## src/rtl/instruction_fetch_unit_pkg.sv

```systemverilog
// Shared types and constants for the instruction fetch unit.
// Holds the address/instruction width defaults, the reset PC, the PC increment and the queue entry layout.
// No logic lives here.
package instruction_fetch_unit_pkg;

  localparam int unsigned ADDR_W_DEF = 64;
  localparam int unsigned INST_W_DEF = 32;
  localparam logic [63:0] RESET_PC_DEF = 64'h0;

  // Every fetch advances the PC by one 32-bit instruction.
  localparam int unsigned PC_INC = 4;

  // The fetch queue stores {pc, inst} in exactly this packed order.
  typedef struct packed {
    logic [ADDR_W_DEF-1:0] pc;
    logic [INST_W_DEF-1:0] inst;
  } fetch_entry_t;

endpackage

```

## src/rtl/instruction_fetch_unit_fetch_queue.sv

```systemverilog
// Purpose: synchronous FIFO of fetch entries; the head is read combinationally from the registered read pointer.
// Latency: a push in cycle N is visible at o_head/o_count in cycle N+1.
// Backpressure: a push is dropped when full unless a pop happens in the same cycle; a pop on empty is ignored.
module fetch_queue #(
  parameter int W     = 96,
  parameter int DEPTH = 4
) (
  input  logic                   clk,
  input  logic                   reset,
  input  logic                   i_push,
  input  logic                   i_pop,
  input  logic                   i_clear,
  input  logic [W-1:0]           i_wdat,
  output logic [W-1:0]           o_head,
  output logic [$clog2(DEPTH):0] o_count
);

  localparam int PTR_W = $clog2(DEPTH);
  localparam int CNT_W = PTR_W + 1;

  logic [W-1:0]     r_mem [DEPTH];
  logic [PTR_W-1:0] r_wptr;
  logic [PTR_W-1:0] r_rptr;
  logic [CNT_W-1:0] r_count;
  logic             w_push;
  logic             w_pop;

  // Guard against underflow and overflow locally so the queue is safe on its own.
  always_comb begin
    w_pop  = i_pop & (r_count != '0);
    w_push = i_push & ((r_count != CNT_W'(DEPTH)) | w_pop);
  end

  // Storage, pointers and count. Reset wipes the entries so the head reads as zero; clear only empties the queue.
  always_ff @(posedge clk) begin
    if (reset) begin
      r_wptr  <= '0;
      r_rptr  <= '0;
      r_count <= '0;
      for (int i = 0; i < DEPTH; i++) begin
        r_mem[i] <= '0;
      end
    end else if (i_clear) begin
      r_wptr  <= '0;
      r_rptr  <= '0;
      r_count <= '0;
    end else begin
      if (w_push) begin
        r_mem[r_wptr] <= i_wdat;
        r_wptr        <= r_wptr + PTR_W'(1);
      end
      if (w_pop) begin
        r_rptr <= r_rptr + PTR_W'(1);
      end
      r_count <= r_count + CNT_W'(w_push) - CNT_W'(w_pop);
    end
  end

  assign o_head  = r_mem[r_rptr];
  assign o_count = r_count;

endmodule

```

## src/rtl/instruction_fetch_unit.sv

```systemverilog
// Purpose: owns the PC, reads instruction memory combinationally and queues {pc, inst} pairs for decode.
// Latency: the first instruction after reset or redirect is presented one cycle later; one per cycle in steady state.
// Backpressure: with out_ready low the queue fills and the PC freezes; memory is re-read on resume, so nothing is lost.
module instruction_fetch_unit
  import instruction_fetch_unit_pkg::*;
#(
  parameter int                ADDR_W   = ADDR_W_DEF,
  parameter int                INST_W   = INST_W_DEF,
  parameter int                DEPTH    = 4,
  parameter logic [ADDR_W-1:0] RESET_PC = ADDR_W'(RESET_PC_DEF)
) (
  input  logic                   clk,
  input  logic                   reset,
  output logic [ADDR_W-1:0]      Inst_Address,
  input  logic [INST_W-1:0]      Instruction,
  input  logic                   redirect_valid,
  input  logic [ADDR_W-1:0]      redirect_pc,
  output logic                   out_valid,
  input  logic                   out_ready,
  output logic [INST_W-1:0]      out_inst,
  output logic [ADDR_W-1:0]      out_pc,
  output logic [$clog2(DEPTH):0] occupancy
);

  localparam int CNT_W = $clog2(DEPTH) + 1;
  localparam int ENT_W = ADDR_W + INST_W;

  logic [ADDR_W-1:0] r_pc;
  logic [ENT_W-1:0]  w_head;
  logic [CNT_W-1:0]  w_count;
  logic              w_out_valid;
  logic              w_pop;
  logic              w_push;

  // Handshake: the head is only dequeued when present; the PC only advances when there is room for its entry.
  always_comb begin
    w_out_valid = (w_count != '0);
    w_pop       = w_out_valid & out_ready;
    w_push      = ~redirect_valid & ((w_count != CNT_W'(DEPTH)) | w_pop);
  end

  // PC register: reset beats redirect, redirect suppresses the fetch, otherwise advance on each enqueue.
  always_ff @(posedge clk) begin
    if (reset) begin
      r_pc <= RESET_PC;
    end else if (redirect_valid) begin
      r_pc <= {redirect_pc[ADDR_W-1:2], 2'b00};
    end else if (w_push) begin
      r_pc <= r_pc + ADDR_W'(PC_INC);
    end
  end

  fetch_queue #(
    .W     (ENT_W),
    .DEPTH (DEPTH)
  ) u_fetch_queue (
    .clk     (clk),
    .reset   (reset),
    .i_push  (w_push),
    .i_pop   (w_pop),
    .i_clear (redirect_valid),
    .i_wdat  ({r_pc, Instruction}),
    .o_head  (w_head),
    .o_count (w_count)
  );

  assign Inst_Address = r_pc;
  assign out_valid    = w_out_valid;
  assign out_pc       = w_head[ENT_W-1:INST_W];
  assign out_inst     = w_head[INST_W-1:0];
  assign occupancy    = w_count;

endmodule

```

## config.mk

```make
export PLATFORM = ihp-sg13g2
export DESIGN_NAME = instruction_fetch_unit
export DESIGN_NICKNAME = d
export VERILOG_FILES = /design/src/rtl/instruction_fetch_unit_pkg.sv /design/src/rtl/instruction_fetch_unit_fetch_queue.sv /design/src/rtl/instruction_fetch_unit.sv
export SDC_FILE = /design/constraint.sdc
export NUM_CORES = 1
export LEC_CHECK = 0
export ABC_AREA = 1
export BUFFER_PORTS_ARGS = -buffer_cell sg13g2_buf_2
export CORE_ASPECT_RATIO = 0.7
export CORE_MARGIN = 30
export CORE_UTILIZATION = 35
export DETAILED_ROUTE_END_ITERATION = 6
export GPL_ROUTABILITY_DRIVEN = 0
export PLACE_DENSITY = 0.53
export SLEW_MARGIN = 5
export SYNTH_ARGS = -nofsm -noshare
export SYNTH_HDL_FRONTEND = slang
export SYNTH_SLANG_ARGS = --single-unit
```

## constraint.sdc

```tcl
create_clock -name clk -period 5.6 [get_ports clk]
set_input_delay 0.56 -clock clk [delete_from_list [all_inputs] [get_ports clk]]
set_output_delay 0.56 -clock clk [all_outputs]
set_load 0.01 [all_outputs]
```

---- Yosys cells after proc, flatten, opt, wreduce, memory -nomap -nowiden ----
Memory sizes are Yosys's and may differ from the RTL's. A register that Yosys moved wholly into a read port is not among the register bits.
Index checks and enable logic that the tools add are counted.
cells by class
  add/subtract/negate cells ............... 5
  equal/unequal tests ..................... 1
  mux-type cells .......................... 13
  bitwise gates (word level) .............. 7
  reductions and logical operators ........ 4
operator list
  cell                                                              count
  64-bit 2-to-1 mux                                                 2
  96-bit 2-to-1 mux                                                 1
  96-bit OR reduction                                               1
  64-bit by 3-bit adder with 64-bit output (second input constant)  1
  1-bit 2-to-1 mux                                                  7
  2-bit 2-to-1 mux                                                  3
  2-bit by 1-bit adder with 2-bit output (second input constant)    2
  1-bit AND                                                         4
  3-bit by 1-bit adder with 3-bit output                            1
  3-bit inequality test (second input constant)                     1
  3-bit nonzero test                                                1
  3-bit by 1-bit subtractor with 3-bit output                       1
  1-bit OR                                                          2
  2-bit nonzero test                                                1
  2-bit OR reduction                                                1
  1-bit inverter                                                    1
storage, ports and cells
  register bits ........................... 71
  bits in writable memories ............... 384
  input port bits ......................... 100
  output and inout bits ................... 164
  logic and storage cells ................. 36
  memories ................................ 1
memory list
  memory               words  bits a word  read ports  clocked after Yosys merged registers in  write ports  RTL line                                  source
  u_fetch_queue.r_mem  4      96           1           1                                        4            instruction_fetch_unit_fetch_queue.sv:21  logic [W-1:0] r_mem [DEPTH];

---- Depth between registers and ports, before layout ----
Gate-level depths: netlist (run 1).
  depth after elaboration ................. 11
  gate-level depth with buffers ........... 22
  mapped depth without buffers ............ 17

---- Hierarchy ----
Synthesis (run 1) repeated with hierarchy kept, for this count alone.
second synthesis, totals
  cells, all modules ...................... 2,837
  area total of the unflattened synthesis .. 42,394.2 um^2
modules (own cells, without submodules)
  module                  instances  cells each  area an instance (um^2)  sequential area each (um^2)
  fetch_queue             1          2,252       34,580.6                 19,252.6
  instruction_fetch_unit  1          585         7,813.6                  3,037.3

---- Least setup slack after synthesis (run 1) ----
Ideal clock, no wire load.
  path type ............................... flip-flop to flip-flop
  start point ............................. register r_pc[4] (netlist: Inst_Address[4])
  end point ............................... register r_pc[56] (netlist: Inst_Address[56])
  setup time .............................. 0.122 ns
  arrival time ............................ 2.136 ns
  data required time ...................... 5.478 ns
  setup slack ............................. 3.342 ns
  stages on the path, launching flop included .. 22
  path buffers ............................ 6
  period minus slack after synthesis ...... 2.258 ns
  cells stage by stage .................... dfrbpq_1 > buf_8 > nand3_1 > buf_4 > nor3_2 > nand4_1 > buf_4 > nor3_2 > nand4_1 > buf_4 > nor3_2 > nand4_1 > buf_4 > nor3_2 > nand4_1 > buf_4 > nor3_2 > nand2_2 > nor2_2 > a21oi_2 > o21ai_1 > nand2_2
on the way
  word-level cells in the longest chain between the ends .. 3
RTL lines
  what                                      RTL line                      source
  start: declaration                        instruction_fetch_unit.sv:28  logic [ADDR_W-1:0] r_pc;
  start signal: assignment                  instruction_fetch_unit.sv:47  r_pc <= {redirect_pc[ADDR_W-1:2], 2'b00};
  start signal: assignment                  instruction_fetch_unit.sv:49  r_pc <= r_pc + ADDR_W'(PC_INC);
  64-bit by 3-bit adder with 64-bit output  instruction_fetch_unit.sv:49
  64-bit 2-to-1 mux                         instruction_fetch_unit.sv:48  end else if (w_push) begin
  64-bit 2-to-1 mux                         instruction_fetch_unit.sv:46  end else if (redirect_valid) begin
No other way between the ends. The select of a mux whose other input is x is not followed.
A chain may end at the register's enable or synchronous reset.

---- Worst setup path in the final report (run 1) ----
Ends and elaborated chain as after synthesis.

==> impl_metrics.json, run 1 <==
{
  "power_w": 0.00748,
  "fmax_mhz": 281,
  "p_leak_nw": 4210,
  "startpoint_type": "flop",
  "grt_pass1_vias": 20100,
  "drc": 0,
  "core-area_um2": 113000,
  "clock_latency_ns": 0.30,
  "cts_tree": "done",
  "synth-xor-area-share_pct": 0.617,
  "critPathMaxFanout": 7,
  "die_x_um": 464,
  "dr_wl_metal4_mm": 3.23,
  "ant_nets": 0,
  "dr.first_iter.drc_count": 931,
  "p_comb_share_pct": 4.8,
  "crit_path_frequent_cell": "nor3_2",
  "tightest_slew_ns": 0.718,
  "arrival_ns": 3.74,
  "path_cells": "nand3_1 > nor3_2 > nand4_1 > nor3_2 > nand4_1 > nor3_2 > nand4_1 > nor3_2 > nand4_1 > nor3_2 > nand2_2 > nor2_2 > a21oi_2 > o21ai_1 > nand2_2",
  "endpoint_kind": "flop",
  "io_pins": 264,
  "postCtsHoldBufs": 0,
  "port-buffer-count": 257,
  "synth-seq-area-share_pct": 54.7,
  "grt_usage_pct": 8.36,
  "root_buffer": "buf_16",
  "die_y_um": 343,
  "critPathRequiredTime_ns": 5.77,
  "synth.avg_cell_area_um2": 14.6,
  "wl_metal2_mm": 55.6,
  "drive_above_1_share_pct": 9.73,
  "p_switching_w": 0.00125,
  "rsz0062_at_grt": "false",
  "ys.flop_type": "dfrbpq_1",
  "initial_core_util_pct": 35.4,
  "finalClockSkew_ns": 0.00598,
  "grt_remaining_overflow": 0,
  "drv_fanout": 0,
  "fin_area_um2": 48500,
  "muxShareOfSynthArea_pct": 0,
  "dp_hpwl_mm": 84.3,
  "ys_seq_elements": 447,
  "dp_cells": 3439,
  "die-area_um2": 159000,
  "critPathKind": "flop to flop",
  "synth_compound_area_share_pct": 19.0,
  "seqPwrFrac_pct": 59.8,
  "antenna_found_initial": 0,
  "vias_per_cell": 5.57,
  "finalSetupViolCount": 0,
  "syn_to_final_growth_pct": 21.1,
  "intPower_w": 0.00622,
  "hold_viol": 0,
  "cts.path.max_buffers": 3,
  "p_per_area_nw_per_um2": 154,
  "syn_area_um2": 40000,
  "cpMaxStageDelayCell": "nand4_1",
  "holdWs_ns": 0.288,
  "maxSlewHeadroom_pct": 71.3,
  "drt_pass1_iterations": 5,
  "drv_cap": 0,
  "placed_cell_area_um2": 45500,
  "ys_warn_count": 1,
  "min_period_over_period_pct": 63.7,
  "p_clk_share_pct": 35.3,
  "h-tree-depth": 3,
  "switching_share_pct": 16.8,
  "drt-total-wl_mm": 105,
  "dr_total_vias": 19500,
  "post_cts_resized": 0,
  "grt_max_degree": 9,
  "cts_setup_buffers": 0,
  "hold_path.class": "flop to flop",
  "synth_comb_area_leader": "compound AO/OA/AOI/OAI gates",
  "period_minus_slack_ns": 3.56,
  "critical-path-max-stage-delay_ns": 0.35,
  "yosys.area_share.simple_pct": 15.1,
  "cts.clk_slew.worst_paths_ns": 0.03,
  "grt_pass1_wl_mm": 153,
  "wl_per_cell_um": 29.8,
  "slew_violations": 0,
  "ys_types": 30,
  "finalSetupTns_ns": 0,
  "wl_metal3_mm": 45.8,
  "rows": 74,
  "numCtsBuffers": 65,
  "cts.sink_count": 447,
  "num_antenna_cells": 0,
  "syn_inst": 2734,
  "tap_cells": 0,
  "nNetsFinal": 3606,
  "fin_cells": 3505,
  "ir_drop_mv": 6.57,
  "status": "finished, final reports clean"
}
-- critical path: cells and delay by family (launching register included) --
kind | cells | cell delay [ns]
DFF | 1 | 0.30
and+or+nand+nor | 13 | 3.03
AOI/OAI and AO/OA | 2 | 0.13
-- logic make-up (layout without fill, tap and decap cells) --
| group | after synthesis | after routing |
|---|---|---|
| compound gates | 807 | 807 |
| simple gates | 792 | 792 |
| buf+inv | 669 | 991 |
| flops | 447 | 447 |
| xor+xnor | 17 | 17 |
| other cells | 2 | 451 |
-- placed cells by master (no fill, tap or decap), drive strengths merged --
cell type,Yosys,layout
a21oi,236,236
and2,3,3
inv,418,419
dfrbpq,447,447
a22oi,154,154
tiehi,1,447
nor2b,3,3
nand2b,13,13
buf,251,572
nor4,2,2
nand3,44,44
xor2,1,1
xnor2,16,16
nand2,646,646
nor3,30,30
nor2,39,39
and3,1,1
tielo,1,4
nand3b,5,5
o21ai,417,417
nand4,6,6
-- metrics by stage --
stage                     worst slack, ns  util (%)
final                                2.04      42.9
after CTS                            2.08      42.9
after global routing                 1.70      42.9
after global placement               2.14      40.3
after detailed placement             2.06      40.3
after floorplan                      3.34         -
-- cell type report --
class / count / area (um2)
fillers: 7095 / 64500
clock buffers: 65 / 2950
inverters: 418 / 2280
tie cells: 451 / 3270
multi-input cells: 1616 / 13900
clock inverters: 1 / 5.44
repair buffers: 507 / 4150
flip-flops and latches: 447 / 21900
-- flip-flops by register name, summed over array words and instances, names as in the netlist, named ones only --
signal                 flops
u_fetch_queue.r_mem      376
Inst_Address              62
u_fetch_queue.o_count      3
u_fetch_queue.r_rptr       2
u_fetch_queue.r_wptr       2
-- path summary, 6_finish.rpt --
path	start	end	slack, ns	cells past startpoint
worst max-delay path	Inst_Address[4]$_SDFFE_PP0P_	Inst_Address[56]$_SDFFE_PP0P_	2.04	15
worst min-delay path	u_fetch_queue.r_mem[2][17]$_SDFFCE_PN0P_	u_fetch_queue.r_mem[2][17]$_SDFFCE_PN0P_	0.29	2
worst max register to register	Inst_Address[4]$_SDFFE_PP0P_	Inst_Address[56]$_SDFFE_PP0P_	2.04	15
worst min register to register	u_fetch_queue.r_mem[2][17]$_SDFFCE_PN0P_	u_fetch_queue.r_mem[2][17]$_SDFFCE_PN0P_	0.29	2
-- power groups by stage --
stage	clock network [W]	registers, W	logic (W)
2_1_floorplan	0	0.00448	0.000210
3_3_place_gp	0	0.00451	0.000359
3_5_place_dp	0	0.00451	0.000363
4_1_cts	0.00268	0.00448	0.000364
5_1_grt	0.00280	0.00448	0.000410
6_report	0.00264	0.00448	0.000360
-- cell usage after synthesis, types with 4 or more instances --
cell type  instances  area (um2)
nor3_2             6        98.0
buf_4              5        72.6
nand2b_1          13         118
a21oi_1          235        2130
nor3_1            24         218
nor2_1            34         247
nand2_1          642        4660
nand4_1            6        65.3
inv_1            416        2260
nand3b_1           5        63.5
nand3_1           44         399
o21ai_1          417        3780
nor2_2             5        54.4
buf_2              4        36.3
a22oi_1          154        1670
dfrbpq_1         447       21900
nand2_2            4        43.5
xnor2_1           16         232
buf_1            239        1730
-- per-layer routing --
metal	track usage (%)	up-vias	share of wire, %
Metal5	0	-	0.0019
Metal4	0.210	2	3.1
Metal3	13.5	359	44
Metal2	20.4	8959	53
Metal1	-	10200	-
No activity file was read; power rests on OpenSTA's default activity.
==> run 2: changes to the inputs <==
==> constraint.sdc (replaced) <==
create_clock -name clk -period 3.3 [get_ports clk]
set_input_delay 0.33 -clock clk [delete_from_list [all_inputs] [get_ports clk]]
set_output_delay 0.33 -clock clk [all_outputs]
set_load 0.01 [all_outputs]
==> impl_metrics.json, run 2 (synthesis gave the netlist of run 1 again) <==
{
  "cts.sink_count": 447,
  "rsz0062_at_grt": "false",
  "grt_pass1_wl_mm": 156,
  "core-area_um2": 113000,
  "dp_hpwl_mm": 85.8,
  "nFillCells": 7041,
  "critical-path-max-stage-delay_ns": 0.32,
  "fin_ws_ns": 0.328,
  "ir_drop_mv": 11.6,
  "layout_common_cells": "nand2_1 (642), dfrbpq_1 (447), tiehi (447)",
  "arrival_ns": 3.15,
  "fmax_mhz": 336,
  "initial_core_util_pct": 35.4,
  "drc": 0,
  "maxSlewHeadroom_pct": 83.0,
  "grt_remaining_overflow": 0,
  "grt_usage_pct": 8.50,
  "drive_above_1_share_pct": 10.1,
  "p_leak_nw": 4210,
  "min_period_over_period_pct": 90.1,
  "clock_latency_ns": 0.30,
  "grt_pass1_vias": 20100,
  "dr.first_iter.drc_count": 937,
  "critical-path-top-delay-family": "simple AND/OR/NAND/NOR gates",
  "post_cts_resized": 0,
  "drv_cap": 0,
  "dr_total_vias": 19600,
  "hold_path.class": "input port to flop",
  "drt_pass1_iterations": 7,
  "drv_fanout": 0,
  "period_minus_slack_ns": 2.97,
  "finalClockSkew_ns": 0.00871,
  "tap_cells": 0,
  "finalSetupTns_ns": 0,
  "drt-total-wl_mm": 107,
  "path_cells": "nand3_1 > nor3_2 > nand4_1 > buf_4 > nor3_2 > nand4_1 > buf_1 > nor3_2 > nand4_1 > nor3_2 > nand4_1 > buf_4 > nor3_2 > nand2_2 > nor2_2 > a21oi_2 > o21ai_1 > nand2_2",
  "cpMaxStageDelayCell": "nand4_1",
  "tightest_slew_ns": 0.426,
  "cts.clk_slew.worst_paths_ns": 0.03,
  "critPathMaxFanout": 8,
  "nNetsFinal": 3623,
  "startpoint_type": "flop",
  "rows": 74,
  "root_buffer": "buf_16",
  "finalSetupViolCount": 0,
  "cts.path.max_buffers": 3,
  "io_pins": 264,
  "p_per_area_nw_per_um2": 262,
  "h-tree-depth": 3,
  "ant_nets": 0,
  "numCtsBuffers": 65,
  "final_common_cell": "nand2_1",
  "largest-register": "u_fetch_queue.r_mem",
  "slew_violations": 0,
  "wl_per_cell_um": 30.3,
  "grt_max_degree": 9,
  "port-buffer-count": 257,
  "crit_path_frequent_cell": "nor3_2",
  "hold_viol": 0,
  "die_x_um": 464,
  "dp_slack_ns": 0.127,
  "vias_per_cell": 5.58,
  "num_antenna_cells": 0,
  "die-area_um2": 159000,
  "syn_to_final_growth_pct": 21.6,
  "largest_register_ffs": 376,
  "critPathRequiredTime_ns": 3.48,
  "die_y_um": 343,
  "path_buf_inv": 3,
  "endpoint_kind": "flop",
  "antenna_found_initial": 0,
  "cts_tree": "done",
  "critPathKind": "flop to flop",
  "status": "finished, final reports clean"
}
run 2: cell types whose count changed in the layout (fill, tap and decap cells not counted):
cell	before	now
buf_1	250	253
buf_2	257	265
buf_4	0	6
run 2: worst reg2reg max path, delay by kind of cell, from the launching register on:
family                 cells  stage delay [ns]
flip-flops                 1             0.27
AND/OR/NAND/NOR           13             2.07
AO/OA/AOI/OAI              2             0.11
buffers and inverters      3             0.39
run 2: area by class of cell:
type                            count  area [um2]  share of cell area [%]
Clock buffer                       65        2950                    6.06
Clock inverter                      1        5.44                  0.0112
Inverter                          418        2280                    4.69
Multi-Input combinational cell   1616       13900                    28.6
Sequential cell                   447       21900                    45.0
Tie cell                          451        3270                    6.73
Timing Repair Buffer              524        4330                    8.90
run 2: final timing paths:
path,from,to,slack (ns),depth (start not counted)
worst max-delay path,Inst_Address[3]$_SDFFE_PP0P_,Inst_Address[56]$_SDFFE_PP0P_,0.33,18
worst max register to register,Inst_Address[3]$_SDFFE_PP0P_,Inst_Address[56]$_SDFFE_PP0P_,0.33,18
worst min-delay path,Instruction[25],u_fetch_queue.r_mem[0][25]$_SDFFCE_PN0P_,0.23,3
worst min register to register,u_fetch_queue.r_mem[2][8]$_SDFFCE_PN0P_,u_fetch_queue.r_mem[2][8]$_SDFFCE_PN0P_,0.29,2
run 2: metal layers:
metal	track usage (%)	share of wire, %	wire length (um)	vias to the layer above
Metal1	-	-	-	10300
Metal2	21.4	54	58200	9066
Metal3	13.4	43	45900	316
Metal4	0	2.5	2680	2
Metal5	0	0.0066	7	-
run 2: timing repair:
action | 4_1_cts | 5_1_grt
hold buffers | 0 | 0
setup buffers | 0 | 4
endpoints found under the setup margin | 0 | 7
run 2: per-stage QoR:
stage                     total power, W  area [um2]  hold slack [ns]  util, %  instances
after detailed placement         0.00828       45600            0.282     40.4       3452
after global placement           0.00827       45600            0.277     40.4       3452
after CTS                         0.0128       48600            0.159     43.0       3518
after floorplan                  0.00796       43300            0.268        -       3183
after global routing              0.0131       48600            0.169     43.1       3522
final                             0.0127       48600            0.232     43.1       3522
run 2: report_power, final:
part           internal [W]  total (W)  switching, W
registers           0.00750    0.00759     0.0000903
clock network       0.00286    0.00451       0.00164
logic              0.000194   0.000627      0.000433
==> run 3: changes to the inputs <==
==> constraint.sdc (replaced) <==
create_clock -name clk -period 3 [get_ports clk]
set_input_delay 0.3 -clock clk [delete_from_list [all_inputs] [get_ports clk]]
set_output_delay 0.3 -clock clk [all_outputs]
set_load 0.01 [all_outputs]
==> impl_metrics.json, run 3 (synthesis gave the netlist of run 1 again) <==
{
  "cts.sink_count": 447,
  "dp_cells": 3459,
  "final_util_pct": 43.1,
  "die-area_um2": 159000,
  "fin_cells": 3528,
  "drv_fanout": 0,
  "endpoint_kind": "flop",
  "ir_drop_mv": 9.24,
  "startpoint_type": "flop",
  "die_x_um": 464,
  "tightest_slew_ns": 0.423,
  "cts_tree": "done",
  "finalSetupTns_ns": 0,
  "fmax_mhz": 370,
  "finalClockSkew_ns": 0.00869,
  "critPathRequiredTime_ns": 3.18,
  "io_pins": 264,
  "antenna_found_initial": 0,
  "clock_latency_ns": 0.30,
  "hold_start": "Instruction[4]",
  "layout_common_cells": "nand2_1 (642), dfrbpq_1 (447), tiehi (447)",
  "num_antenna_cells": 0,
  "rsz0062_at_grt": "false",
  "rows": 74,
  "ant_nets": 0,
  "die_y_um": 343,
  "reg2reg_depth": 17,
  "final_common_cell": "nand2_1",
  "drv_cap": 0,
  "critPathKind": "flop to flop",
  "power_w": 0.0140,
  "p_leak_nw": 4200,
  "hold_depth": 3,
  "drive_above_1_share_pct": 9.95,
  "wl_metal3_mm": 46.6,
  "drt-total-wl_mm": 107,
  "hold_viol": 0,
  "nNetsFinal": 3629,
  "critPathMaxFanout": 6,
  "dr_wl_metal4_mm": 3.20,
  "largest-register": "u_fetch_queue.r_mem",
  "cts.clk_slew.worst_paths_ns": 0.03,
  "dr.first_iter.drc_count": 981,
  "min_period_over_period_pct": 90.2,
  "wl_metal2_mm": 57.6,
  "status": "finished, final reports clean",
  "timing.rr.end": "Inst_Address[56]$_SDFFE_PP0P_",
  "p_per_area_nw_per_um2": 287,
  "cts.path.max_buffers": 3,
  "grt_pass1_wl_mm": 156,
  "tap_cells": 0,
  "dr_total_vias": 19900,
  "drc": 0,
  "grt_pass1_vias": 20100,
  "dp_slack_ns": 0.109,
  "min_to": "u_fetch_queue.r_mem[3][4]$_DFFE_PP_",
  "initial_core_util_pct": 35.4,
  "fin_ws_ns": 0.294,
  "slew_violations": 0,
  "drt_pass1_iterations": 4,
  "maxSlewHeadroom_pct": 83.1,
  "port-buffer-count": 257,
  "syn_to_final_growth_pct": 21.6,
  "grt_remaining_overflow": 0,
  "grt_max_degree": 9,
  "numCtsBuffers": 65,
  "wl_per_cell_um": 30.4,
  "largest_register_ffs": 376,
  "vias_per_cell": 5.63,
  "root_buffer": "buf_16",
  "arrival_ns": 2.89,
  "post_cts_resized": 0,
  "h-tree-depth": 3,
  "rrSetupSlack_ns": 0.29,
  "hold_path.class": "input port to flop",
  "core-area_um2": 113000,
  "finalSetupViolCount": 0,
  "r2r-start": "Inst_Address[4]$_SDFFE_PP0P_",
  "dp_hpwl_mm": 85.7,
  "period_minus_slack_ns": 2.71,
  "grt_usage_pct": 8.55
}
==> run 3: cell types whose count changed in the layout (fill, tap and decap cells not counted), sizes merged <==
cell  change
buf       +6
==> run 3: area by class of cell <==
type / instances / area (um2)
Clock inverter: 1 / 5.44
Sequential cell: 447 / 21900
Fill cell: 7060 / 64200
Tie cell: 451 / 3270
Timing Repair Buffer: 530 / 4360
Inverter: 418 / 2280
Multi-Input combinational cell: 1616 / 13900
Clock buffer: 65 / 2950
==> run 3: critical path: stages, from the launching register on <==
cell and delay (ns):
dfrbpq_1 0.18, nand3_1 0.21, nor3_2 0.22, nand4_1 0.19
nor3_2 0.14, nand4_1 0.19, nor3_2 0.21, nand4_1 0.18
buf_4 0.12, nor3_2 0.11, nand4_1 0.16, buf_4 0.13
nor3_2 0.18, nand2_2 0.10, nor2_2 0.08, a21oi_2 0.06
o21ai_1 0.07, nand2_2 0.06
==> run 3: power by group <==
part	switching, W	internal, W
sequential	0.0000962	0.00825
clock	0.00179	0.00315
combinational	0.000480	0.000214
==> run 3: per-stage QoR <==
| stage | cell area [um2] | hold WS (ns) |
|---|---|---|
| final | 48700 | 0.195 |
| after global routing | 48700 | 0.132 |
| after CTS | 48600 | 0.128 |
| after detailed placement | 45700 | 0.281 |
| after global placement | 45700 | 0.278 |
| after floorplan | 43300 | 0.268 |
==> run 3: routing by layer <==
layer	GRT usage [%]	vias to the layer above	share of wire, %
Metal1	-	10300	-
Metal2	21.2	9139	54
Metal3	13.7	475	43
Metal4	0.0105	2	3.0
Metal5	0	-	0.00093
==> run 3: what timing repair did <==
item,4_1_cts,5_1_grt
setup endpoints to repair,0,8
hold buffers,0,0
setup buffers,0,3
==> run 3: worst max path at each step <==
stage	from	end	slack, ns	depth (start not counted)
detailed placement	Inst_Address[4]$_SDFFE_PP0P_	Inst_Address[56]$_SDFFE_PP0P_	0.11	15
CTS	Inst_Address[3]$_SDFFE_PP0P_	Inst_Address[62]$_SDFFE_PP0P_	0.1	14
global route	Inst_Address[3]$_SDFFE_PP0P_	Inst_Address[62]$_SDFFE_PP0P_	0.02	16
global placement	Inst_Address[3]$_SDFFE_PP0P_	Inst_Address[56]$_SDFFE_PP0P_	0.23	15
floorplan	Inst_Address[4]$_SDFFE_PP0P_	Inst_Address[56]$_SDFFE_PP0P_	0.74	21
finish	Inst_Address[4]$_SDFFE_PP0P_	Inst_Address[56]$_SDFFE_PP0P_	0.29	17
